File: src/rtl/memory_game_controller.sv
`timescale 1ns/1ps
// Game sequencer for the 5x4 memory board: debounces the three buttons, moves the cursor,
// sequences first/second picks, compares pairs and holds mismatches visible for a while.
module memory_game_controller #(
    parameter int DEBOUNCE_CYCLES = 250000,
    parameter int SHOW_CYCLES     = 25000000
) (
    input  logic         clock_25M,
    input  logic         reset,
    input  logic         new_game,
    input  logic         select,
    input  logic         move_x,
    input  logic         move_y,
    input  logic [99:0]  card_order,
    output logic [4:0]   cursor_pos,
    output logic [19:0]  revealed,
    output logic [19:0]  matched,
    output logic         game_won,
    output logic [7:0]   attempts
);

    localparam int CW = (DEBOUNCE_CYCLES > 1) ? $clog2(DEBOUNCE_CYCLES) : 1;
    localparam int TW = (SHOW_CYCLES > 0) ? $clog2(SHOW_CYCLES + 1) : 1;
    localparam logic [CW-1:0] CNT_MAX   = CW'(DEBOUNCE_CYCLES - 1);
    localparam logic [TW-1:0] SHOW_LOAD = TW'(SHOW_CYCLES);

    typedef enum logic [2:0] {PICK1, PICK2, COMPARE, SHOW, WON} state_t;

    logic          restart;
    logic [2:0]    buttons;
    logic [2:0]    sync1_q, sync2_q, stable_q, press_q;
    logic [CW-1:0] debCnt_q [3];
    logic          selPress, xPress, yPress;

    assign restart = reset | new_game;
    assign buttons = {select, move_x, move_y};
    assign {selPress, xPress, yPress} = press_q;

    // A level is accepted after DEBOUNCE_CYCLES consecutive synced samples that differ
    // from the accepted level; only an accepted fall (press) produces a pulse.
    always_ff @(posedge clock_25M) begin
        if (restart) begin
            sync1_q  <= '1;
            sync2_q  <= '1;
            stable_q <= '1;
            press_q  <= '0;
            for (int b = 0; b < 3; b++) debCnt_q[b] <= '0;
        end else begin
            sync1_q <= buttons;
            sync2_q <= sync1_q;
            for (int b = 0; b < 3; b++) begin
                press_q[b] <= 1'b0;
                if (sync2_q[b] == stable_q[b]) begin
                    debCnt_q[b] <= '0;
                end else if (debCnt_q[b] == CNT_MAX) begin
                    stable_q[b] <= sync2_q[b];
                    debCnt_q[b] <= '0;
                    press_q[b]  <= ~sync2_q[b];
                end else begin
                    debCnt_q[b] <= debCnt_q[b] + 1'b1;
                end
            end
        end
    end

    state_t        state_q, state_d;
    logic [4:0]    cursor_q, cursor_d, first_q, first_d, second_q, second_d;
    logic [19:0]   revealed_q, revealed_d, matched_q, matched_d;
    logic [7:0]    attempts_q, attempts_d;
    logic [TW-1:0] timer_q, timer_d;
    logic [4:0]    cursorAfterY, cursorAfterX;
    logic [19:0]   pairMask;
    logic          pairMatch;

    // Row step wraps inside the column; column step wraps 0 -> 4 through the board.
    assign cursorAfterY = yPress ? ((cursor_q[1:0] == 2'd3) ? cursor_q - 5'd3 : cursor_q + 5'd1) : cursor_q;
    assign cursorAfterX = xPress ? ((cursorAfterY < 5'd4) ? cursorAfterY + 5'd16 : cursorAfterY - 5'd4) : cursorAfterY;
    assign pairMask     = (20'd1 << first_q) | (20'd1 << second_q);
    assign pairMatch    = card_order[first_q*5+1 +: 4] == card_order[second_q*5+1 +: 4];

    always_ff @(posedge clock_25M) begin
        if (restart) begin
            state_q    <= PICK1;
            cursor_q   <= '0;
            first_q    <= '0;
            second_q   <= '0;
            revealed_q <= '0;
            matched_q  <= '0;
            attempts_q <= '0;
            timer_q    <= '0;
        end else begin
            state_q    <= state_d;
            cursor_q   <= cursor_d;
            first_q    <= first_d;
            second_q   <= second_d;
            revealed_q <= revealed_d;
            matched_q  <= matched_d;
            attempts_q <= attempts_d;
            timer_q    <= timer_d;
        end
    end

    // Selects act on the pre-move cursor; the cursor itself freezes only once the game is won.
    always_comb begin
        state_d    = state_q;
        cursor_d   = (state_q != WON) ? cursorAfterX : cursor_q;
        first_d    = first_q;
        second_d   = second_q;
        revealed_d = revealed_q;
        matched_d  = matched_q;
        attempts_d = attempts_q;
        timer_d    = timer_q;
        case (state_q)
            PICK1: begin
                if (selPress && !matched_q[cursor_q]) begin
                    revealed_d[cursor_q] = 1'b1;
                    first_d              = cursor_q;
                    state_d              = PICK2;
                end
            end
            PICK2: begin
                if (selPress && !revealed_q[cursor_q] && !matched_q[cursor_q]) begin
                    revealed_d[cursor_q] = 1'b1;
                    second_d             = cursor_q;
                    state_d              = COMPARE;
                end
            end
            COMPARE: begin
                attempts_d = (attempts_q != 8'hFF) ? attempts_q + 8'd1 : attempts_q;
                if (pairMatch) begin
                    matched_d  = matched_q | pairMask;
                    revealed_d = revealed_q & ~pairMask;
                    state_d    = (&(matched_q | pairMask)) ? WON : PICK1;
                end else begin
                    timer_d = SHOW_LOAD;
                    state_d = SHOW;
                end
            end
            SHOW: begin
                if (timer_q <= TW'(1)) begin
                    revealed_d = revealed_q & ~pairMask;
                    timer_d    = '0;
                    state_d    = PICK1;
                end else begin
                    timer_d = timer_q - 1'b1;
                end
            end
            WON: begin
                state_d = WON;
            end
            default: state_d = PICK1;
        endcase
    end

    assign cursor_pos = cursor_q;
    assign revealed   = revealed_q;
    assign matched    = matched_q;
    assign attempts   = attempts_q;
    assign game_won   = (state_q == WON);

endmodule
File: config.mk
export PLATFORM = asap7
export DESIGN_NAME = memory_game_controller
export DESIGN_NICKNAME = d
export VERILOG_FILES = /design/src/rtl/memory_game_controller.sv
export SDC_FILE = /design/constraint.sdc
export NUM_CORES = 1
export LEC_CHECK = 0
export ABC_CLOCK_PERIOD_IN_PS = 944
export BUFFER_PORTS_ARGS = -buffer_cell BUFx2_ASAP7_75t_R
export CAP_MARGIN = 0
export CORE_UTILIZATION = 53
export CORNER = BC
export CTS_CLUSTER_SIZE = 14
export DETAILED_ROUTE_END_ITERATION = 8
export GPL_ROUTABILITY_DRIVEN = 0
export PLACE_DENSITY = 0.76
export SLEW_MARGIN = 20
export SYNTH_ARGS = -nofsm -noshare
export SYNTH_HDL_FRONTEND = slang
export SYNTH_SLANG_ARGS = --single-unit
File: constraint.sdc
# times in ps, capacitances in fF
create_clock -name clock_25M -period 944 [get_ports clock_25M]
set_input_delay 47.2 -clock clock_25M [delete_from_list [all_inputs] [get_ports clock_25M]]
set_output_delay 47.2 -clock clock_25M [all_outputs]
set_load 0.5 [all_outputs]
==> impl_metrics.toml, run 1 <==
[setup_path]
worstPathMaxFanout = 26
cp.required_ps = 996
cp_data_arrival_time_ps = 542
crit_type = "reg -> reg"
critPathLaunchType = "register"
critPathCaptureType = "register"

[clocking]
clock-sinks = 157
cts_setup_buffers = 0
clock_latency_ps = 65
cts_max_level = 4
root_buffer = "BUFx4"
tritoncts = "done"
numCtsBuffers = 17
cts_resized = 0
clockBufferDepth = 2
holdBufCountCts = 0
path_clk_slew_ps = 14

[logic_synthesis]
synth_area_sq_um = 144
synth_nets = 1309
synth_seq_cells = 157
ys.warnings.count = 1
seq_area_frac_synth_pct = 31.7
syn-instance-count = 1203
syn_avg_cell_area_sq_um = 0.120
ys_types = 37

[placed_design]
portBuffers = 139
dp.cells = 1387
dp_hpwl_um = 2330
place_area_sq_um = 152

[global_route]
grt_start_max_net_pins = 73
grt_pass1_wl_um = 5080
grt_pass1_vias = 10523
track_usage_pct = 11.3
grt_overflow_total = 0

[worst_hold_path]
hold_path.class = "in -> reg"

[die]
die_area_sq_um = 343
start_util_pct = 54.1
pin_count = 160
fp-row-count = 60
die_h_um = 18.5
dieWidth_um = 18.5
fp.coreArea_sq_um = 267

[cells_and_area]
diodes = 0
postLayoutCellArea_sq_um = 160
final_common_cell = "DFFHQNx1"
final_cell_mix = "157 x DFFHQNx1, 141 x BUFx2, 127 x NAND2x1"
drive_gt1_share_pct = 33.1
post-route-util_pct = 59.9
area_delta_synth_final_pct = 10.6
nets = 1394
fin_cells = 1421

[timing]
rsz0062_at_grt = "false"
slew_headroom_pct = 48.5
final_max_slew_viol_count = 0
timing.hold.ws_ps = 3.35
fin_skew_ps = 6.12
setup_viol = 0
finalCritPeriodShare_pct = 51.9
final.min_clock_period_ps = 490
finalHoldViolations = 0
max_clock_freq_mhz = 2040
tns_ps = 0
worst_pin_slew_ps = 165

[routing]
ant_nets = 0
wl_m3_um = 1650
wl_m4_um = 331
drt-total-wl_um = 3310
initialDrtViolationCount = 324
via_per_inst = 8.13
wire_per_inst_um = 2.33
via_count = 11555
wl_m2_um = 1210
drtPass1Iterations = 4
drc = 0

[pwr]
p_leak_uw = 0.104
irDropWorstVdd_uv = 1970
power-per-cell-area_nw_per_um2 = 3270

[flow_run]
max_cap_violations = 0

[status]
status = "completed"
==> synthesized netlist by cell type <==
| library cell | n | share of area, % |
|---|---|---|
| OAI22x1 | 3 | 0.30 |
| OR5x1 | 3 | 0.24 |
| AOI21x1 | 35 | 2.8 |
| NOR3x1 | 2 | 0.22 |
| INVx1 | 111 | 3.4 |
| OA21x2 | 22 | 1.6 |
| XOR2x2 | 8 | 0.89 |
| OR3x1 | 45 | 2.7 |
| NOR2x1 | 23 | 1.4 |
| OA22x2 | 2 | 0.20 |
| BUFx4f | 2 | 0.16 |
| AND5x1 | 10 | 0.81 |
| OR2x2 | 38 | 2.3 |
| OA211x2 | 77 | 6.2 |
| AO21x1 | 106 | 6.4 |
| OA222x2 | 1 | 0.12 |
| OAI21x1 | 22 | 1.8 |
| XNOR2x2 | 3 | 0.33 |
| AO32x1 | 24 | 1.9 |
| AND2x2 | 84 | 5.1 |
| AOI221x1 | 7 | 0.99 |
| MAJx2 | 1 | 0.091 |
| INVx2 | 3 | 0.12 |
| AOI211x1 | 16 | 1.9 |
| NAND2x1 | 127 | 7.7 |
| AO222x2 | 3 | 0.36 |
| AO221x1 | 18 | 1.8 |
| AND4x1 | 32 | 2.3 |
| DFFHQNx1 | 157 | 32 |
| AND3x1 | 109 | 6.6 |
| NAND3x1 | 3 | 0.33 |
| BUFx6f | 2 | 0.20 |
| AO31x2 | 12 | 1.9 |
| BUFx3 | 8 | 0.48 |
| OR4x1 | 16 | 1.1 |
| AO22x1 | 1 | 0.091 |
| BUFx2 | 67 | 3.4 |
==> per-layer routing <==
| layer | global-route usage (%) | share of wire, % | up-vias |
|---|---|---|---|
| M7 | 0 | 0 | - |
| M3 | 23.4 | 50 | 815 |
| M6 | 0 | 0 | 0 |
| M1 | - | - | 4462 |
| M4 | 2.38 | 10 | 135 |
| M5 | 3.11 | 3.7 | 0 |
| M2 | 26.0 | 37 | 6143 |
==> cell families after synthesis <==
group | count (synthesis) | share of synthesized area [%]
simple gates | 492 | 30.8
compound gates | 349 | 28.5
buf+inv | 193 | 7.71
flops | 157 | 31.7
xor+xnor | 11 | 1.22
fa+ha+maj | 1 | 0.0908
==> final timing paths <==
kind,from,to,slack (ps),cells after the start
max,first_q[0]$_SDFFE_PP0P_,timer_q[23]$_SDFFE_PP0P_,454,9
min,select,sync1_q[2]$_SDFF_PP1_,3,2
max reg2reg,first_q[0]$_SDFFE_PP0P_,timer_q[23]$_SDFFE_PP0P_,454,9
min reg2reg,sync1_q[1]$_SDFF_PP1_,sync2_q[1]$_SDFF_PP1_,27,1
==> layout make-up <==
cell class                 instances  area, sq um
fill                            1425          107
multi-input combinational        853         87.5
sequential                       157         45.8
timing repair buffer             145         10.6
inverter                         114         5.03
clock inverter                    15         3.92
tap                              120         3.50
clock buffer                      17         3.37
==> state kept, by name, indices dropped and copies added, names as in the netlist <==
name / cells
attempts: 8
cursor_pos: 5
debCnt_q: 54
first_q: 5
matched: 20
press_q: 3
revealed: 20
second_q: 5
stable_q: 3
state_q: 3
sync1_q: 3
sync2_q: 3
timer_q: 25
==> where the power goes <==
group / total (uW) / leakage, uW / internal [uW] / switching [uW]
clock network: 244 / 0.00488 / 117 / 127
registers: 251 / 0.0256 / 251 / 0.213
logic: 27.7 / 0.0737 / 14.9 / 12.7
total: 523 / 0.104 / 382 / 140
==> through the flow <==
step / setup WS, ps / total power (uW)
2_1_floorplan: 632 / 276
3_3_place_gp: 466 / 287
3_5_place_dp: 464 / 287
4_1_cts: 467 / 524
5_1_grt: 445 / 533
6_report: 454 / 523
==> worst max-delay path, stage by stage, from the launching register on <==
cell	delay, ps
DFFHQNx1	99
INVx2	53
OA211x2	50
OR4x1	25
AO32x1	26
OA211x2	24
OR4x1	36
NOR3x1	60
OR2x2	54
AO221x1	36
Note: power is estimated with default switching activity, not from simulation.
==> run 2, diff against run 1 <==
Settings changed: ABC_CLOCK_PERIOD_IN_PS 944 to 490.
Clock period 944 ps to 490 ps, I/O delays scaled along.
==> run 2 against run 1 <==
Sequential share of layout area about the same. Sequential cell count unchanged. Worst hold slack improved by 4.3 ps. Sequential power increased by 93%. First-iteration DRC count increased by 13%. Non-clock buffer count increased by 16. Critical path depth unchanged. Design area about the same. Register-to-register slack got worse by 390 ps. Core utilization about the same. Power increased by 100%. Combinational power increased by 98%. Largest cell class unchanged.
==> impl_metrics.toml, run 2 (synthesized netlist as in run 1, its figures left out) <==
[pwr]
p_leak_uw = 0.106
power-per-cell-area_nw_per_um2 = 6580
irDropWorstVdd_uv = 4480
fin_total_pwr_uw = 1050

[timing]
rsz0062_at_grt = "false"
finalHoldViolations = 0
max_clock_freq_mhz = 2350
worst_pin_slew_ps = 186
tns_ps = 0
setup_viol = 0
finalCritPeriodShare_pct = 86.7
final.min_clock_period_ps = 425
final_max_slew_viol_count = 0
slew_headroom_pct = 41.7
fin_skew_ps = 7.40
fin_ws_ps = 65.2

[setup_path]
worstPathMaxFanout = 27
crit_type = "reg -> reg"
cp_data_arrival_time_ps = 482
critPathCaptureType = "register"
cp.required_ps = 547
critPathLaunchType = "register"

[global_route]
grt_pass1_vias = 10559
track_usage_pct = 11.3
grt_pass1_wl_um = 5120
grt_start_max_net_pins = 46
grt_overflow_total = 0

[status]
status = "completed"

[cells_and_area]
drive_gt1_share_pct = 33.9
nets = 1410
largest_reg_flops = 54
regMostFlops = "debCnt_q"
final_common_cell = "DFFHQNx1"
final_cell_mix = "157 x DFFHQNx1, 151 x BUFx2, 127 x NAND2x1"
post-route-util_pct = 59.9
diodes = 0
area_delta_synth_final_pct = 10.7
reg.largest.list = "debCnt_q (54), timer_q (25)"
fin_cells = 1436

[clocking]
clock_latency_ps = 66
holdBufCountCts = 12
cts_setup_buffers = 0
root_buffer = "BUFx4"
clock-sinks = 157
cts_max_level = 4
tritoncts = "done"
clockBufferDepth = 2
path_clk_slew_ps = 13
numCtsBuffers = 17
cts_resized = 0

[placed_design]
portBuffers = 139
dp.cells = 1393
dp_hpwl_um = 2350
place_ws_ps = 69.8

[routing]
via_count = 11541
wire_per_inst_um = 2.28
ant_nets = 0
wl_m2_um = 1190
wl_m3_um = 1650
wl_m4_um = 320
initialDrtViolationCount = 367
drc = 0
via_per_inst = 8.04
drtPass1Iterations = 4
drt-total-wl_um = 3280

[die]
fp-row-count = 60
die_area_sq_um = 343
dieWidth_um = 18.5
die_h_um = 18.5
pin_count = 160
fp.coreArea_sq_um = 267
start_util_pct = 54.1

[worst_hold_path]
hold_path.class = "in -> reg"

[flow_run]
max_cap_violations = 0
[run 2: cell types whose count changed in the layout (fill, tap and decap cells not counted), sizes merged]
cell,delta
BUF,+22
CKINVDC,-9
INV,+2
[run 2: worst max-delay path: stages, from the launching register on]
cell and delay [ps]:
DFFHQNx1 91, INVx2 59, AND2x2 39, AO221x1 26, AO32x1 28, OA211x2 24
OR4x1 37, OAI21x1 55, AND4x1 34, AOI211x1 14
[run 2: final timing paths]
| kind | slack [ps] | startpoint | end | depth (start not counted) |
|---|---|---|---|---|
| worst min-delay path | 8 | reset | sync1_q[2]$_SDFF_PP1_ | 4 |
| worst max-delay path | 65 | first_q[1]$_SDFFE_PP0P_ | revealed[10]$_SDFFE_PP0P_ | 9 |
| worst max register to register | 65 | first_q[1]$_SDFFE_PP0P_ | revealed[10]$_SDFFE_PP0P_ | 9 |
| worst min register to register | 31 | sync1_q[0]$_SDFF_PP1_ | sync2_q[0]$_SDFF_PP1_ | 1 |
[run 2: power breakdown]
part,switching (uW),leakage (uW),internal (uW)
logic,24.9,0.0753,29.9
registers,0.395,0.0256,484
clock network,204,0.00556,309
total,230,0.106,823
[run 2: through the flow]
| stage | area [sq um] | hold slack, ps |
|---|---|---|
| finish | 160 | 7.70 |
| CTS | 160 | 5.48 |
| floorplan | 144 | 30.4 |
| global placement | 153 | 30.6 |
| global route | 160 | 5.14 |
| detailed placement | 153 | 30.9 |
[run 2: area by class of cell]
type / count / area [sq um]
Inverter: 114 / 5.03
Fill cell: 1464 / 107
Timing Repair Buffer: 161 / 11.9
Clock buffer: 23 / 5.15
Clock inverter: 8 / 0.962
Sequential cell: 157 / 45.8
Tap cell: 120 / 3.50
Multi-Input combinational cell: 853 / 87.5
[run 2: metal layers]
layer	GRT usage (%)	part of all wire, %	up-vias
M1	-	-	4493
M2	26.1	36	6139
M3	23.5	50	777
M4	2.53	9.8	132
M5	3.05	3.4	0
M6	0	0	0
M7	0	0	-
